==> src/rtl/riscv_pkg.sv <==
// riscv_pkg: shared types and constants for the instruction-fetch slice.
//   XLEN / IMEM_ADDR_W / IMEM_BYTES - machine width and instruction-memory geometry
//   fetch_state_t                   - fetch FSM encoding (RUN, STALL, FAULT)
//   fetch_entry_t                   - prefetch FIFO entry {pc, inst}
//   pc_illegal()                    - true when a byte PC cannot be fetched from imem
package riscv_pkg;

  localparam int XLEN        = 32;
  localparam int IMEM_ADDR_W = 8;
  localparam int IMEM_BYTES  = 1024;
  localparam int IMEM_OFF_W  = $clog2(IMEM_BYTES);

  typedef enum logic [1:0] {
    RUN   = 2'd0,
    STALL = 2'd1,
    FAULT = 2'd2
  } fetch_state_t;

  typedef struct packed {
    logic [XLEN-1:0] pc;
    logic [XLEN-1:0] inst;
  } fetch_entry_t;

  // A PC is fetchable only if it is word-aligned and inside the 1 KiB imem.
  function automatic logic pc_illegal(input logic [XLEN-1:0] pc);
    return (pc[XLEN-1:IMEM_OFF_W] != '0) || (pc[1:0] != 2'b00);
  endfunction

endpackage

==> src/rtl/fetch_ctrl_if.sv <==
// fetch_ctrl_if: bundles the imem, redirect/halt, decode handshake and fault
// signals of fetch_ctrl.
//   master - the fetch controller side (drives imem address, head entry, fault)
//   slave  - the environment side (imem data, redirect, halt, decode ready)
interface fetch_ctrl_if;
  import riscv_pkg::*;

  logic [IMEM_ADDR_W-1:0] imem_addr_o;
  logic [XLEN-1:0]        imem_data_i;
  logic                   redirect_i;
  logic [XLEN-1:0]        redirect_pc_i;
  logic                   halt_i;
  logic                   inst_valid_o;
  logic                   inst_ready_i;
  logic [XLEN-1:0]        inst_o;
  logic [XLEN-1:0]        inst_pc_o;
  logic                   fault_o;
  logic [XLEN-1:0]        fault_pc_o;

  modport master (
    output imem_addr_o, inst_valid_o, inst_o, inst_pc_o, fault_o, fault_pc_o,
    input  imem_data_i, redirect_i, redirect_pc_i, halt_i, inst_ready_i
  );

  modport slave (
    input  imem_addr_o, inst_valid_o, inst_o, inst_pc_o, fault_o, fault_pc_o,
    output imem_data_i, redirect_i, redirect_pc_i, halt_i, inst_ready_i
  );

endinterface

==> src/rtl/fetch_fifo.sv <==
// fetch_fifo: small synchronous prefetch FIFO of fetch_entry_t.
//   clk_i, rst_i  - clock, async active-high reset (storage cleared to zero)
//   flush_i       - synchronous flush, wins over push
//   push_i/data   - write one entry (ignored when full and not popping)
//   pop_i         - consume the head (ignored when empty)
//   head_valid_o  - FIFO not empty
//   head_o        - head entry, read straight out of the storage registers
//   count_o       - occupancy 0..DEPTH
module fetch_fifo
  import riscv_pkg::*;
#(
  parameter  int DEPTH = 2,
  localparam int CNT_W = $clog2(DEPTH + 1)
) (
  input  logic               clk_i,
  input  logic               rst_i,
  input  logic               flush_i,
  input  logic               push_i,
  input  fetch_entry_t       push_data_i,
  input  logic               pop_i,
  output logic               head_valid_o,
  output fetch_entry_t       head_o,
  output logic [CNT_W-1:0]   count_o
);

  localparam int PTR_W = $clog2(DEPTH);

  fetch_entry_t     mem [DEPTH];
  logic [PTR_W-1:0] rptr, wptr;
  logic [CNT_W-1:0] count;
  logic             pop_eff, push_eff;

  // Wrap explicitly so non-power-of-two depths stay modulo DEPTH.
  function automatic logic [PTR_W-1:0] ptr_inc(input logic [PTR_W-1:0] p);
    return (p == PTR_W'(DEPTH - 1)) ? '0 : p + 1'b1;
  endfunction

  assign pop_eff  = pop_i & (count != '0);
  // Full + pop frees the slot the push lands in (wptr == rptr when full).
  assign push_eff = push_i & ((count < CNT_W'(DEPTH)) | pop_eff);

  always_ff @(posedge clk_i or posedge rst_i) begin
    if (rst_i) begin
      rptr  <= '0;
      wptr  <= '0;
      count <= '0;
      for (int i = 0; i < DEPTH; i++) mem[i] <= '0;
    end else if (flush_i) begin
      rptr  <= '0;
      wptr  <= '0;
      count <= '0;
    end else begin
      if (push_eff) begin
        mem[wptr] <= push_data_i;
        wptr      <= ptr_inc(wptr);
      end
      if (pop_eff) rptr <= ptr_inc(rptr);
      case ({push_eff, pop_eff})
        2'b10:   count <= count + 1'b1;
        2'b01:   count <= count - 1'b1;
        default: count <= count;
      endcase
    end
  end

  assign head_valid_o = (count != '0);
  assign head_o       = mem[rptr];
  assign count_o      = count;

endmodule

==> src/rtl/fetch_ctrl.sv <==
// fetch_ctrl: instruction-fetch controller.
// Owns the fetch PC, addresses the asynchronous 256-word imem, pushes
// {pc, inst} into a prefetch FIFO and hands entries to decode over a
// valid/ready handshake. Redirects flush the FIFO; an unfetchable PC raises a
// sticky fault that only a redirect or reset clears.
//   clk_i, rst_i  - clock, async active-high reset
//   bus (master)  - imem_addr_o/imem_data_i, redirect_i/redirect_pc_i, halt_i,
//                   inst_valid_o/inst_ready_i/inst_o/inst_pc_o, fault_o/fault_pc_o
module fetch_ctrl
  import riscv_pkg::*;
#(
  parameter logic [31:0] RESET_PC   = 32'h0000_0000,
  parameter int          FIFO_DEPTH = 2
) (
  input  logic          clk_i,
  input  logic          rst_i,
  fetch_ctrl_if.master  bus
);

  localparam int CNT_W = $clog2(FIFO_DEPTH + 1);

  fetch_state_t     state, state_nxt;
  logic [XLEN-1:0]  pc_r;
  logic             fault_r;
  logic [XLEN-1:0]  fault_pc_r;

  logic             deq, room, attempt, illegal;
  logic             push, fault_set;
  logic             head_valid;
  fetch_entry_t     head, push_data;
  logic [CNT_W-1:0] count;

  // A slot is available if the FIFO has space or the head leaves this cycle,
  // which keeps full-rate streaming with decode always ready.
  assign deq     = head_valid & bus.inst_ready_i;
  assign room    = (count < CNT_W'(FIFO_DEPTH)) | deq;
  assign attempt = (state == RUN) & room & ~bus.redirect_i;
  assign illegal = pc_illegal(pc_r);

  // ---- state register ----
  always_ff @(posedge clk_i or posedge rst_i) begin
    if (rst_i) state <= RUN;
    else       state <= state_nxt;
  end

  // ---- next-state logic ----
  // The fault check outranks halt: a RUN-state attempt at a bad PC faults
  // even if halt_i rises in the same cycle.
  always_comb begin
    state_nxt = state;
    if (bus.redirect_i) begin
      state_nxt = bus.halt_i ? STALL : RUN;
    end else begin
      case (state)
        RUN: begin
          if (attempt && illegal) state_nxt = FAULT;
          else if (bus.halt_i)    state_nxt = STALL;
          else                    state_nxt = RUN;
        end
        STALL:   state_nxt = bus.halt_i ? STALL : RUN;
        FAULT:   state_nxt = FAULT;
        default: state_nxt = RUN;
      endcase
    end
  end

  // ---- output / action logic ----
  always_comb begin
    push      = 1'b0;
    fault_set = 1'b0;
    if (attempt) begin
      if (illegal)           fault_set = 1'b1;
      else if (!bus.halt_i)  push      = 1'b1;
    end
  end

  // ---- PC and fault registers ----
  always_ff @(posedge clk_i or posedge rst_i) begin
    if (rst_i) begin
      pc_r       <= RESET_PC;
      fault_r    <= 1'b0;
      fault_pc_r <= '0;
    end else begin
      if (bus.redirect_i) pc_r <= bus.redirect_pc_i;
      else if (push)      pc_r <= pc_r + 32'd4;

      if (bus.redirect_i) fault_r <= 1'b0;
      else if (fault_set) fault_r <= 1'b1;

      // fault_pc keeps the last offender until the next fault or reset.
      if (fault_set) fault_pc_r <= pc_r;
    end
  end

  assign push_data.pc   = pc_r;
  assign push_data.inst = bus.imem_data_i;

  // A redirect in the same cycle as a dequeue: decode has taken the head,
  // and the flush then discards everything left behind it.
  fetch_fifo #(.DEPTH(FIFO_DEPTH)) u_fifo (
    .clk_i        (clk_i),
    .rst_i        (rst_i),
    .flush_i      (bus.redirect_i),
    .push_i       (push),
    .push_data_i  (push_data),
    .pop_i        (deq),
    .head_valid_o (head_valid),
    .head_o       (head),
    .count_o      (count)
  );

  assign bus.imem_addr_o  = pc_r[IMEM_ADDR_W+1:2];
  assign bus.inst_valid_o = head_valid;
  assign bus.inst_o       = head.inst;
  assign bus.inst_pc_o    = head.pc;
  assign bus.fault_o      = fault_r;
  assign bus.fault_pc_o   = fault_pc_r;

endmodule

==> src/flat_wrapper.sv <==
// flat-port wrapper written by rule: the top's interface ports become plain ports
module fetch_ctrl_flat import riscv_pkg::*;
#(
  parameter logic [31:0] RESET_PC   = 32'h0000_0000,
  parameter int          FIFO_DEPTH = 2
)
  (clk_i, rst_i, bus_imem_addr_o, bus_inst_valid_o, bus_inst_o, bus_inst_pc_o, bus_fault_o, bus_fault_pc_o, bus_imem_data_i, bus_redirect_i, bus_redirect_pc_i, bus_halt_i, bus_inst_ready_i);
  fetch_ctrl_if bus_i ();
  input  logic clk_i;
  input  logic rst_i;
  output wire logic [$bits(bus_i.imem_addr_o)-1:0] bus_imem_addr_o;
  output wire logic [$bits(bus_i.inst_valid_o)-1:0] bus_inst_valid_o;
  output wire logic [$bits(bus_i.inst_o)-1:0] bus_inst_o;
  output wire logic [$bits(bus_i.inst_pc_o)-1:0] bus_inst_pc_o;
  output wire logic [$bits(bus_i.fault_o)-1:0] bus_fault_o;
  output wire logic [$bits(bus_i.fault_pc_o)-1:0] bus_fault_pc_o;
  input wire logic [$bits(bus_i.imem_data_i)-1:0] bus_imem_data_i;
  input wire logic [$bits(bus_i.redirect_i)-1:0] bus_redirect_i;
  input wire logic [$bits(bus_i.redirect_pc_i)-1:0] bus_redirect_pc_i;
  input wire logic [$bits(bus_i.halt_i)-1:0] bus_halt_i;
  input wire logic [$bits(bus_i.inst_ready_i)-1:0] bus_inst_ready_i;
  assign bus_imem_addr_o = bus_i.imem_addr_o;
  assign bus_inst_valid_o = bus_i.inst_valid_o;
  assign bus_inst_o = bus_i.inst_o;
  assign bus_inst_pc_o = bus_i.inst_pc_o;
  assign bus_fault_o = bus_i.fault_o;
  assign bus_fault_pc_o = bus_i.fault_pc_o;
  assign bus_i.imem_data_i = bus_imem_data_i;
  assign bus_i.redirect_i = bus_redirect_i;
  assign bus_i.redirect_pc_i = bus_redirect_pc_i;
  assign bus_i.halt_i = bus_halt_i;
  assign bus_i.inst_ready_i = bus_inst_ready_i;
  fetch_ctrl #(.RESET_PC(RESET_PC), .FIFO_DEPTH(FIFO_DEPTH)) u_core (.clk_i(clk_i), .rst_i(rst_i), .bus(bus_i));
endmodule
==> config.mk <==
export PLATFORM = asap7
export DESIGN_NAME = fetch_ctrl_flat
export DESIGN_NICKNAME = d
export VERILOG_FILES = /design/src/rtl/riscv_pkg.sv /design/src/rtl/fetch_ctrl_if.sv /design/src/rtl/fetch_fifo.sv /design/src/rtl/fetch_ctrl.sv /design/src/flat_wrapper.sv
export SDC_FILE = /design/constraint.sdc
export NUM_CORES = 1
export LEC_CHECK = 0
export BUFFER_PORTS_ARGS = -buffer_cell BUFx2_ASAP7_75t_R
export CAP_MARGIN = 20
export CORE_ASPECT_RATIO = 2
export CORE_UTILIZATION = 30
export CORNER = BC
export CTS_CLUSTER_DIAMETER = 10
export DETAILED_ROUTE_END_ITERATION = 16
export PLACE_DENSITY = 0.48
export SETUP_SLACK_MARGIN = 20.0
export SKIP_CTS_REPAIR_TIMING = 1
export SLEW_MARGIN = 20
export SYNTH_ARGS = -nofsm -noshare
export SYNTH_HDL_FRONTEND = slang
export SYNTH_SLANG_ARGS = --single-unit
==> constraint.sdc <==
# times in ps, capacitances in fF
create_clock -name clk_i -period 943 [get_ports clk_i]
set_input_delay 94.3 -clock clk_i [delete_from_list [all_inputs] [get_ports clk_i]]
set_output_delay 94.3 -clock clk_i [all_outputs]
set_load 2 [all_outputs]
Word-level counts from Yosys, hierarchy flattened
Cells that the tools add are included.

cells by class
  equal/unequal tests = 4
  bitwise gates (word level) = 10
  add/sub/neg operators = 5
  $lt $le $gt $ge = 4
  muxes and demuxes = 27
  reduce and logical (&&, ||, !) cells = 13

operators by type and width
  kind                     number
  $mux W64                 4
  $bwmux W128              1
  $demux W64 S1            1
  $mux W32                 2
  $add A32 B3 Y32 const B  1
  $reduce_bool A22 Y1      1
  $mux W1                  14
  $reduce_bool A2 Y1       6
  $mux W2                  3
  $pmux W2 S3              1
  $and A1 B1 Y1            5
  $eq A2 B1 Y1 const B     2
  $eq A2 B2 Y1 const B     2
  $ge A2 B2 Y1 const B     2
  $not A1 Y2               2
  $pmux W2 S2              1
  $reduce_bool A3 Y1       1
  $add A1 B1 Y1 const B    2
  $add A2 B1 Y2 const B    1
  $logic_and A1 B1 Y1      2
  $logic_not A2 Y1         1
  $lt A2 B1 Y1 const B     1
  $lt A2 B2 Y1 const B     1
  $or A1 B1 Y1             2
  4 further kinds          4

word-level totals
  output and inout bits = 106
  flip-flop bits (word level) = 199
  input port bits = 69

Longest topological paths before layout
Gate-level depths: netlist of the first run.

  depth in word-level cells = 10
  gate-level depth with buffers = 7
  mapped depth without buffers = 5

Cells and area by module
From an unflattened synthesis of the first run, not the netlist that was laid out.

second synthesis, totals
  cells, all modules = 987
  area total of the unflattened synthesis = 146.325 sq um

by module, submodules not included
  module      area each (sq um)  cells each  seq. area each (sq um)  instances
  fetch_fifo  97.861             650         50.039                  1
  fetch_ctrl  48.464             337         25.398                  1

Least setup slack after synthesis of the first run
No wires, ideal clock.

  kind = in2reg
  start = input port bus_redirect_i
  end = register u_core.u_fifo.mem[0] (netlist name)
  arrival time = 235.2 ps
  library setup time = 14.6 ps
  data required time = 928.4 ps
  buffers on the path = 3
  stages = 7
  slack = 693.2 ps
  path through = BUFx3 > OR4x1 > OR5x1 > BUFx6f > BUFx3 > NAND2x1 > OA21x2

on the way
  word-level cells in the longest chain between the ends = 5

ends and longest elaborated chain
  item                                  line                source
  start: declaration                    flat_wrapper.sv:18  input wire logic [$bits(bus_i.redirect_i)-1:0] bus_redirect_i;
  $not A1 Y1 (no source line) *         -
  $and A1 B1 Y1                         fetch_ctrl.sv:37    assign attempt = (state == RUN) & room & ~bus.redirect_i;
  $mux W1                               fetch_ctrl.sv:71    if (attempt) begin
  $and A1 B1 Y1                         fetch_fifo.sv:40    assign push_eff = push_i & ((count < CNT_W'(DEPTH)) | pop_eff);
  $reduce_and A2 Y1 (no source line) *  -
  end signal: indexed assignment        fetch_fifo.sv:54    mem[wptr] <= push_data_i;
  end: declaration                      fetch_fifo.sv:28    fetch_entry_t mem [DEPTH];

Mark *: on every way between the ends. The rest lies on a longest branch, timed or not.
A chain may end at the register's enable or synchronous reset.

Worst setup path in the final report of the first run
  start = register u_core.u_fifo.rptr
  end = output port bus_inst_o[16]

on the way
  word-level cells in the longest chain between the ends = 4

ends and longest elaborated chain
  item                                          line                source
  start: declaration                            fetch_fifo.sv:29    logic [PTR_W-1:0] rptr, wptr;
  start signal: assignment                      fetch_fifo.sv:57    if (pop_eff) rptr <= ptr_inc(rptr);
  $not A1 Y2 (not written as such)              fetch_fifo.sv:67    assign head_o = mem[rptr];
  $mux W64 (not written as such) (3 in series)  fetch_fifo.sv:67
  end: declaration                              flat_wrapper.sv:13  output wire logic [$bits(bus_i.inst_o)-1:0] bus_inst_o;

Every way passes these cells. The select of a mux whose other input is x is not followed.

==> results of run 1 <==
how the worst min path moves through the flow:
| stage | end | depth (start not counted) | slack, ps | startpoint |
|---|---|---|---|---|
| detailed placement | u_core.u_fifo.mem[111] | 1 | 41 | u_core.u_fifo.mem[111] |
| floorplan | u_core.u_fifo.mem[106] | 1 | 39 | u_core.u_fifo.mem[106] |
| finish | u_core.pc_r[21] | 2 | 37 | bus_redirect_pc_i[21] |
| global route | u_core.pc_r[23] | 2 | 34 | bus_redirect_pc_i[23] |
| global placement | u_core.u_fifo.mem[125] | 1 | 41 | u_core.u_fifo.mem[125] |
| CTS | u_core.pc_r[22] | 2 | 34 | bus_redirect_pc_i[22] |
synth_stat cells (all sizes together) (2+ instances only):
cell,instances
AND3,3
INV,108
XNOR2,4
AND2,36
DFFASRHQN,199
BUF,64
OR2,2
NAND2,184
OA211,3
OR3,11
AND4,6
AOI21,2
NOR2,52
OR4,3
OAI21,5
AO21,27
OR5,3
AO31,3
OA21,179
report_power, final:
part           total (mW)  internal [mW]  switching (mW)
logic               0.169         0.0807          0.0878
registers           0.335          0.315          0.0196
clock network       0.323          0.184           0.139
per-layer routing:
metal,wire [um],part of all wire [%],up-vias,track usage [%]
M1,-,-,3290,-
M2,1120,40,4865,14.0
M3,1370,49,370,12.5
M4,227,8.1,72,2.52
M5,86,3.1,0,2.08
M6,0,0,0,0
M7,0,0,-,0
metrics by stage:
stage	instances	utilization, %
finish	1472	37.1
global placement	1438	35.3
CTS	1470	36.9
detailed placement	1438	35.3
global route	1472	37.1
floorplan	1099	-
logic make-up after synthesis:
logic type | synth area share (%)
buffers and inverters | 7.85
other | 0.0319
DFF | 55.1
and+or+nand+nor | 19.6
AOI/OAI and AO/OA | 16.9
xor gates and xnor gates | 0.469
final cells by class:
type,count,area share (%)
tap,222,3.87
inverter,108,2.84
tie,199,5.20
sequential,199,45.1
multi-input combinational,529,30.3
clock buffer,20,3.46
clock inverter,12,0.897
timing repair buffer,183,8.40
registers in the layout, summed over array words and instances, names as in the netlist:
name / cells
u_core.state: 2
u_core.bus.fault_pc_o: 32
u_core.bus.fault_o: 1
u_core.u_fifo.rptr: 1
u_core.u_fifo.mem: 128
u_core.u_fifo.wptr: 1
u_core.pc_r: 32
u_core.u_fifo.count_o: 2
==> impl_summary.txt, run 1 <==
----------------------------------------------------
[Outcome]
  Outcome ... finished clean

[Routing]
  Wire length per cell ... 1.91 um
  Routed Antenna Nets ... 0
  Total iterations of the first detailed-routing run ... 3
  Initial DRC count ... 146
  Remaining routing DRC violations ... 0
  Drt total wl ... 2810 um
  Avg Vias per Cell ... 5.84
  DR vias ... 8,597

[Clock network]
  Number of H-tree levels ... 4
  Number of clock sinks seen by CTS ... 199
  Clk Tree Root Cell ... BUFx8
  Clock Path Buffers ... 2
  CTS tree ... built
  Clock transition at the registers of the reported paths ... 15 ps
  Clock Latency Late Sink ... 68 ps
  Total clock buffers created by CTS ... 17

[Layout]
  Final instance area ... 167 um^2
  Commonest non-fill, non-tap cells in the layout ... DFFASRHQNx1, TIEHIx1, NAND2x1, OA21x2, BUFx2
  Filler cell count in the final layout ... 2,255
  Share of post-route cells with drive strength above 1 ... 35.8%
  Area used by multi-input combinational logic ... 50.7 um^2
  Sequential cell area ... 75.4 um^2
  Layout net count ... 1,306
  Antenna fix cells ... 0
  Signed area change from the synthesized netlist to the final layout ... 22.3%

[Floorplanning]
  Height of the die ... 32.2 um
  # IOs ... 175
  Cell row count ... 111
  Core region area ... 452 um^2
  Full die area ... 551 um^2
  Initial cell density of the core ... 30.3%
  Die width ... 17.1 um

[Worst setup path]
  Biggest cell delay along the critical path ... 116 ps
  Cells on worst reg2reg path ... 6
  Highest-delay cell along the critical path ... DFFASRHQNx1
  Capturing element of the worst setup path ... bus_inst_o[16]
  Worst reg2reg path endpoint ... u_core.u_fifo.mem[8]
  Critical path cell sequence ... BUFx6f -> BUFx16f -> NAND2x1 -> OA21x2 -> BUFx2
  Crit path DAT ... 360 ps
  Reg-to-reg startpoint ... u_core.pc_r[21]
  Reg2Reg Setup Slack ... 586 ps
  Crit path max-delay family ... flip-flops
  Worst path required time ... 849 ps
  Start-to-end type of the worst setup path ... register to output port
  Instance count on the critical path ... 5
  Crit Path Max Fanout ... 62
  Setup crit start ... u_core.u_fifo.rptr
  Count of buffering cells on the critical path with inverters included ... 3
  Kind of end point of the critical path ... output port
  Setup crit start kind ... register

[Synthesis]
  Cell variety after synth ... 32
  Ranking of synthesized cells by area ... DFFASRHQNx1, OA21x2, NAND2x1, INVx1, NOR2x1
  Yosys reg bits ... 199
  Proportion of synthesized chip area in sequential cells ... 55.1%
  Yosys top cell by area ... DFFASRHQNx1
  Fraction of registers with async set or reset after synthesis ... 100%
  Netlist Area Pre-Place ... 137 um^2
  YS warnings ... 1
  Average cell area after synthesis ... 0.152 um^2
  Instance count of the mapped netlist ... 901
  Main synth FF type ... DFFASRHQNx1
  Portion of synthesized cell area occupied by the leading cell type ... 55.1%

[Placement]
  Post-DP HPWL ... 1910 um
  Input/output buffers ... 174
  Worst setup slack after placement ... 517 ps
  Final GP Congestion ... 0.533
  Cell Area, Placed ... 159 um^2

[Timing]
  Clock skew ... 12.3 ps
  Final setup violation count ... 0
  Period minus WS final ... 455 ps
  Total Neg Setup Slack ... 0 ps
  Post-Route Hold Slack ... 37.1 ps
  Final number of hold-violating endpoints ... 0
  Normalized max-slew margin ... 28.1%
  Max Freq ... 2200 MHz
  Worst Max-Slew Pin Slew ... 230 ps
  Setup slack after layout ... 488 ps
  Final Max Tran Viols ... 0
  Post-route fraction of the period consumed by the critical path ... 48.2%
  RSZ-0062 raised after global routing ... false

[Power and ir drop]
  Power, Total ... 0.827 mW
  Peak supply drop ... 2.04 mV
  Power per cell area ... 4940 nW/um^2
  Static Leakage ... 90.6 nW

[Global routing]
  Largest net degree at the start of global routing ... 101
  Vias in the first global route ... 8,036
  First-pass GRT wire length ... 4420 um
  Overall global routing resource usage ... 6.32%
  GRT Residual Overflow ... 0

[Run]
  Max Cap Viol ... 0

[Min path]
  Hold Crit Class ... input pin to register

----------------------------------------------------
Note: power is estimated with default switching activity, not from simulation.
==> run 2: changes to the inputs <==
==> constraint.sdc (replaced) <==
# times in ps, capacitances in fF
create_clock -name clk_i -period 430 [get_ports clk_i]
set_input_delay 43 -clock clk_i [delete_from_list [all_inputs] [get_ports clk_i]]
set_output_delay 43 -clock clk_i [all_outputs]
set_load 2 [all_outputs]
==> run 2 against run 1 <==
  * Critical path depth down 1
  * Worst hold slack got worse by 35 ps
  * Sequential power is 120% higher
  * Die area unchanged
  * Count of clock-buffer cells in the layout stayed put
  * Sequential cell count did not move
  * Highest routed layer unchanged
  * Critical path type unchanged
  * Global-route usage is essentially flat
  * Register-to-register slack worse by 440 ps
  * Clock power up 120%
==> impl_summary.txt, run 2 (synthesis gave the netlist of run 1 again) <==
----------------------------------------------------
[Outcome]
  Outcome ... finished clean

[Global routing]
  First-pass GRT wire length ... 4410 um
  Overall global routing resource usage ... 6.30%
  GRT Residual Overflow ... 0
  Largest net degree at the start of global routing ... 95
  Vias in the first global route ... 7,962

[Layout]
  Flip-flop count of the largest register after layout ... 128
  Signed area change from the synthesized netlist to the final layout ... 26.4%
  Commonest non-fill, non-tap cell in the layout ... BUFx2
  Filler cell count in the final layout ... 2,251
  Layout net count ... 1,383
  Non-filler cells, final ... 1,548
  Commonest non-fill, non-tap cells in the layout ... BUFx2, DFFASRHQNx1, TIEHIx1, NAND2x1, OA21x2
  Antenna fix cells ... 0
  Register ranked first by flip-flop count ... u_core.u_fifo.mem
  Final instance area ... 173 um^2
  Share of post-route cells with drive strength above 1 ... 39.5%

[Timing]
  Post-Route Hold Slack ... 2.31 ps
  Period minus WS final ... 318 ps
  RSZ-0062 raised after global routing ... false
  Max Freq ... 3140 MHz
  Total Neg Setup Slack ... 0 ps
  Post-route fraction of the period consumed by the critical path ... 74.1%
  Worst Max-Slew Pin Slew ... 226 ps
  Final number of hold-violating endpoints ... 0
  Final setup violation count ... 0
  Clock skew ... 5.98 ps
  Final Max Tran Viols ... 0
  Normalized max-slew margin ... 29.4%

[Worst setup path]
  Start-to-end type of the worst setup path ... register to output port
  Capturing element of the worst setup path ... bus_inst_pc_o[6]
  Critical path cell sequence ... BUFx6f -> NAND2x1 -> OA21x2 -> BUFx2
  Cells on worst reg2reg path ... 6
  Reg2Reg Setup Slack ... 144 ps
  Crit path DAT ... 275 ps
  Crit Path Max Fanout ... 54
  Setup crit start ... u_core.u_fifo.rptr
  Highest-delay cell along the critical path ... DFFASRHQNx1
  Setup crit start kind ... register
  Kind of end point of the critical path ... output port
  Reg-to-reg startpoint ... u_core.u_fifo.count_o[1]
  Worst path required time ... 387 ps
  Biggest cell delay along the critical path ... 82 ps
  Worst reg2reg path endpoint ... u_core.u_fifo.mem[72]

[Power and ir drop]
  Power, Total ... 1.82 mW
  Peak supply drop ... 3.76 mV
  Static Leakage ... 94.1 nW
  Power per cell area ... 10,500 nW/um^2

[Routing]
  Avg Vias per Cell ... 5.72
  DR vias ... 8,850
  Remaining routing DRC violations ... 0
  Drt total wl ... 2820 um
  Initial DRC count ... 115
  Total iterations of the first detailed-routing run ... 3
  Wire length per cell ... 1.82 um
  Routed Antenna Nets ... 0

[Clock network]
  Total clock buffers created by CTS ... 17
  Number of clock sinks seen by CTS ... 199
  Clk Tree Root Cell ... BUFx8
  CTS tree ... built
  Clock transition at the registers of the reported paths ... 12 ps
  Number of H-tree levels ... 4
  Clock Path Buffers ... 2
  Clock Latency Late Sink ... 62 ps

[Floorplanning]
  Die width ... 17.1 um
  Cell row count ... 111
  Full die area ... 551 um^2
  Core region area ... 452 um^2
  # IOs ... 175
  Initial cell density of the core ... 30.3%
  Height of the die ... 32.2 um

[Placement]
  Cell Area, Placed ... 161 um^2
  Input/output buffers ... 174
  Placed cells ... 1,449
  Final GP Congestion ... 0.533
  Post-DP HPWL ... 1950 um

[Run]
  Max Cap Viol ... 0

[Min path]
  Hold Crit Class ... input pin to async pin

----------------------------------------------------
==> run 2: cell count changes in the layout (fill, tap and decap cells not counted), sizes merged <==
cell	before	now
BUF	203	280
INV	118	116
CKINVDC	2	3
==> run 2: layer usage <==
metal / up-vias / track usage [%] / routed length (um)
M4: 68 / 2.68 / 197
M3: 367 / 12.4 / 1370
M6: 0 / 0 / 0
M7: - / 0 / 0
M2: 4972 / 13.9 / 1160
M5: 0 / 2.05 / 82
M1: 3443 / - / -
==> run 2: how the worst min path moves through the flow <==
stage / start / end / depth (start not counted)
4_1_cts: bus_redirect_pc_i[21] / u_core.pc_r[21] / 2
3_5_place_dp: u_core.u_fifo.mem[115] / u_core.u_fifo.mem[115] / 1
6_report: rst_i / u_core.bus.fault_pc_o[25] / 2
5_1_grt: bus_redirect_pc_i[21] / u_core.pc_r[21] / 3
2_1_floorplan: u_core.u_fifo.mem[106] / u_core.u_fifo.mem[106] / 1
3_3_place_gp: u_core.u_fifo.mem[110] / u_core.u_fifo.mem[110] / 1
==> run 2: layout make-up <==
| cell class | instances | area (um^2) | share of cell area [%] |
|---|---|---|---|
| flip-flops and latches | 199 | 75.4 | 43.6 |
| multi-input cells | 529 | 50.7 | 29.3 |
| repair buffers | 260 | 19.5 | 11.3 |
| tie cells | 199 | 8.70 | 5.03 |
| well taps | 222 | 6.47 | 3.74 |
| clock buffers | 20 | 5.69 | 3.29 |
| inverters | 108 | 4.77 | 2.76 |
| clock inverters | 11 | 1.74 | 1.00 |
==> run 2: through the flow <==
step	utilization, %	setup slack (ps)
2_1_floorplan	-	204
3_3_place_gp	35.6	138
3_5_place_dp	35.6	138
4_1_cts	37.2	122
5_1_grt	38.3	98.7
6_report	38.3	112
==> run 2: power by group <==
group / switching (mW) / total [mW] / leakage, nW / internal [mW]
logic: 0.197 / 0.384 / 63.4 / 0.187
registers: 0.0430 / 0.735 / 24.2 / 0.692
clock network: 0.307 / 0.703 / 6.55 / 0.396
==> run 2: critical path: cells and delay by family (launching register included) <==
family | cells | cell delay [ps]
flops | 1 | 82
buf+inv | 2 | 56
simple gates | 1 | 25
compound gates | 1 | 18
==> run 3: changes to the inputs <==
--- a/config.mk
+++ b/config.mk
@@ -5,6 +5,7 @@
 export SDC_FILE = /design/constraint.sdc
 export NUM_CORES = 1
 export LEC_CHECK = 0
+export ABC_AREA = 1
 export BUFFER_PORTS_ARGS = -buffer_cell BUFx2_ASAP7_75t_R
 export CAP_MARGIN = 20
 export CORE_ASPECT_RATIO = 2
==> constraint.sdc (replaced) <==
# times in ps, capacitances in fF
create_clock -name clk_i -period 296 [get_ports clk_i]
set_input_delay 29.6 -clock clk_i [delete_from_list [all_inputs] [get_ports clk_i]]
set_output_delay 29.6 -clock clk_i [all_outputs]
set_load 2 [all_outputs]
==> run 3 against run 2 <==
  * Global-route usage grew 0.30 points
  * Non-clock buffer count increased by 78
  * Largest cell class unchanged
  * Register-to-register slack got worse by 110 ps
  * Via count up 7.2%
  * Total power is 58% higher
  * First-iteration DRC count grew 14%
  * Critical endpoint is now bus_inst_pc_o[1]
  * Count of clock-buffer cells in the layout decreased by 1
  * Clock skew grew 1.7 ps
  * Sequential power is 34% higher
  * Die area increased by 2.3%
==> impl_summary.txt, run 3 <==
----------------------------------------------------
[Worst setup path]
  Crit path DAT ... 237 ps
  Start-to-end type of the worst setup path ... register to output port
  Highest-delay cell along the critical path ... DFFASRHQNx1
  Worst path required time ... 266 ps
  Kind of end point of the critical path ... output port
  Setup crit start ... u_core.u_fifo.rptr
  Critical path cell sequence ... BUFx6f -> NOR2x1 -> AO21x1 -> BUFx2
  Capturing element of the worst setup path ... bus_inst_pc_o[1]
  Cells on worst reg2reg path ... 10
  Biggest cell delay along the critical path ... 60 ps
  Worst reg2reg path endpoint ... u_core.u_fifo.mem[80]
  Crit Path Max Fanout ... 63
  Reg2Reg Setup Slack ... 35 ps
  Reg-to-reg startpoint ... u_core.pc_r[14]
  Setup crit start kind ... register

[Placement]
  Final GP Congestion ... 0.522
  Cell Area, Placed ... 165 um^2
  Post-DP HPWL ... 2160 um
  Input/output buffers ... 174

[Synthesis]
  Most used standard cells in the synthesized netlist ... DFFASRHQNx1, AO21x1, INVx1, NOR2x1, BUFx2
  Yosys top cell by area ... DFFASRHQNx1
  Fraction of registers with async set or reset after synthesis ... 100%
  Cell variety after synth ... 28
  Compound-cell area share of the yosys netlist ... 18.7%
  Instance count of the mapped netlist ... 976
  Proportion of synthesized chip area in sequential cells ... 53.8%
  Main synth FF type ... DFFASRHQNx1
  Main combinational cell family by area after synthesis ... compound AO/OA/AOI/OAI gates
  YS warnings ... 1
  Fraction of the mapped netlist area in adder cells ... 0%
  Portion of synthesized cell area occupied by the leading cell type ... 53.8%
  Xor-xnor portion of the synthesized cell area ... 0.457%
  Most numerous cell in the Yosys netlist ... DFFASRHQNx1
  Simple-gate area share of the yosys netlist ... 17.7%
  Ranking of synthesized cells by area ... DFFASRHQNx1, AO21x1, NOR2x1, INVx1, OAI21x1
  Netlist Area Pre-Place ... 140 um^2
  Yosys reg bits ... 199
  Average cell area after synthesis ... 0.144 um^2

[Timing]
  Worst Max-Slew Pin Slew ... 273 ps
  Final number of hold-violating endpoints ... 0
  Normalized max-slew margin ... 14.6%
  Post-route fraction of the period consumed by the critical path ... 90.0%
  Final setup violation count ... 0
  Clock skew ... 7.71 ps
  RSZ-0062 raised after global routing ... false
  Final Max Tran Viols ... 0
  Max Freq ... 3750 MHz
  Period minus WS final ... 267 ps
  Total Neg Setup Slack ... 0 ps

[Layout]
  Layout net count ... 1,534
  Commonest non-fill, non-tap cell in the layout ... BUFx2
  Final instance area ... 184 um^2
  Commonest non-fill, non-tap cells in the layout ... BUFx2, DFFASRHQNx1, TIEHIx1, AO21x1, INVx1
  Signed area change from the synthesized netlist to the final layout ... 31.3%
  Flip-flop count of the largest register after layout ... 128
  Antenna fix cells ... 0
  Share of post-route cells with drive strength above 1 ... 30.0%
  Utilization of the core after routing ... 40.0%
  Register ranked first by flip-flop count ... u_core.u_fifo.mem

[Routing]
  Routed Antenna Nets ... 0
  DR vias ... 9,486
  Drt total wl ... 3030 um
  Initial DRC count ... 131
  Wire length per cell ... 1.78 um
  Remaining routing DRC violations ... 0
  Total iterations of the first detailed-routing run ... 4
  Avg Vias per Cell ... 5.57

[Global routing]
  Largest net degree at the start of global routing ... 80
  Overall global routing resource usage ... 6.60%
  GRT Residual Overflow ... 0
  First-pass GRT wire length ... 4720 um
  Vias in the first global route ... 8,615

[Outcome]
  Outcome ... finished clean

[Floorplanning]
  # IOs ... 175
  Height of the die ... 32.6 um
  Initial cell density of the core ... 30.5%
  Cell row count ... 112
  Die width ... 17.3 um
  Full die area ... 563 um^2
  Core region area ... 460 um^2

[Clock network]
  Clock transition at the registers of the reported paths ... 15 ps
  Total clock buffers created by CTS ... 17
  CTS tree ... built
  Clock Latency Late Sink ... 64 ps
  Number of clock sinks seen by CTS ... 199
  Number of H-tree levels ... 4
  Clk Tree Root Cell ... BUFx8
  Clock Path Buffers ... 2

[Power and ir drop]
  Power, Total ... 2.88 mW
  Static Leakage ... 89.8 nW
  Peak supply drop ... 5.91 mV
  Power per cell area ... 15,600 nW/um^2

[Min path]
  Hold Crit Class ... input pin to register
  WHS Path Cells ... 4

[Run]
  Max Cap Viol ... 0

----------------------------------------------------
run 3: cell types whose count changed in the layout (fill, tap and decap cells not counted), moves of 21 or more:
cell,previous run,this run
NOR2x1,51,163
OA21x2,179,2
BUFx2,244,310
INVx1,107,170
OAI21x1,5,47
AO21x1,27,197
NOR2x2,1,22
NAND2x1,184,26
run 3: critical path, delay by kind of cell (launching register included):
kind | cells | cell delay [ps]
AO/OA/AOI/OAI | 1 | 19
flip-flops | 1 | 60
buffers and inverters | 2 | 54
AND/OR/NAND/NOR | 1 | 21
run 3: worst min path at each step:
stage,startpoint,to,slack [ps]
detailed placement,u_core.u_fifo.mem[42],u_core.u_fifo.mem[42],41
global route,bus_redirect_pc_i[27],u_core.pc_r[27],0.05
finish,bus_redirect_pc_i[27],u_core.pc_r[27],1
CTS,bus_redirect_pc_i[26],u_core.pc_r[26],-28
global placement,u_core.u_fifo.mem[45],u_core.u_fifo.mem[45],41
floorplan,bus_halt_i,u_core.state[0],29
run 3: kinds of logic after synthesis:
| family | count (synthesis) |
|---|---|
| other | 1 |
| flip-flops | 199 |
| AND/OR/NAND/NOR | 260 |
| buffers and inverters | 241 |
| AO/OA/AOI/OAI | 271 |
| XOR/XNOR | 4 |
run 3: cell type report:
type / count / area (um^2)
Clock buffer: 19 / 5.72
Sequential cell: 199 / 75.4
Clock inverter: 13 / 2.95
Fill cell: 2377 / 276
Multi-Input combinational cell: 535 / 51.6
Tap cell: 224 / 6.53
Inverter: 175 / 7.79
Timing Repair Buffer: 338 / 25.5
Tie cell: 199 / 8.70
run 3: power breakdown:
| group | internal [mW] | leakage, nW | switching (mW) |
|---|---|---|---|
| Clock | 0.597 | 7.00 | 0.473 |
| Sequential | 0.901 | 22.7 | 0.0840 |
| Combinational | 0.390 | 60.1 | 0.436 |
run 3: routing by layer:
metal | part of all wire, % | vias to the layer above | track usage, % | wire length (um)
M1 | - | 3778 | - | -
M2 | 40 | 5301 | 14.2 | 1200
M3 | 50 | 349 | 13.4 | 1520
M4 | 8.3 | 58 | 3.10 | 252
M5 | 2.2 | 0 | 1.71 | 66
M6 | 0 | 0 | 0 | 0
M7 | 0 | - | 0 | 0
run 3: stage by stage:
stage / hold WS (ps) / setup WS (ps) / std cells
floorplan: 28.9 / 82.9 / 1174
global placement: 40.8 / 34.6 / 1530
detailed placement: 41.0 / 31.8 / 1530
CTS: -28.3 / 23.9 / 1562
global route: 0.0454 / 20.3 / 1702
finish: 1.27 / 29.5 / 1702
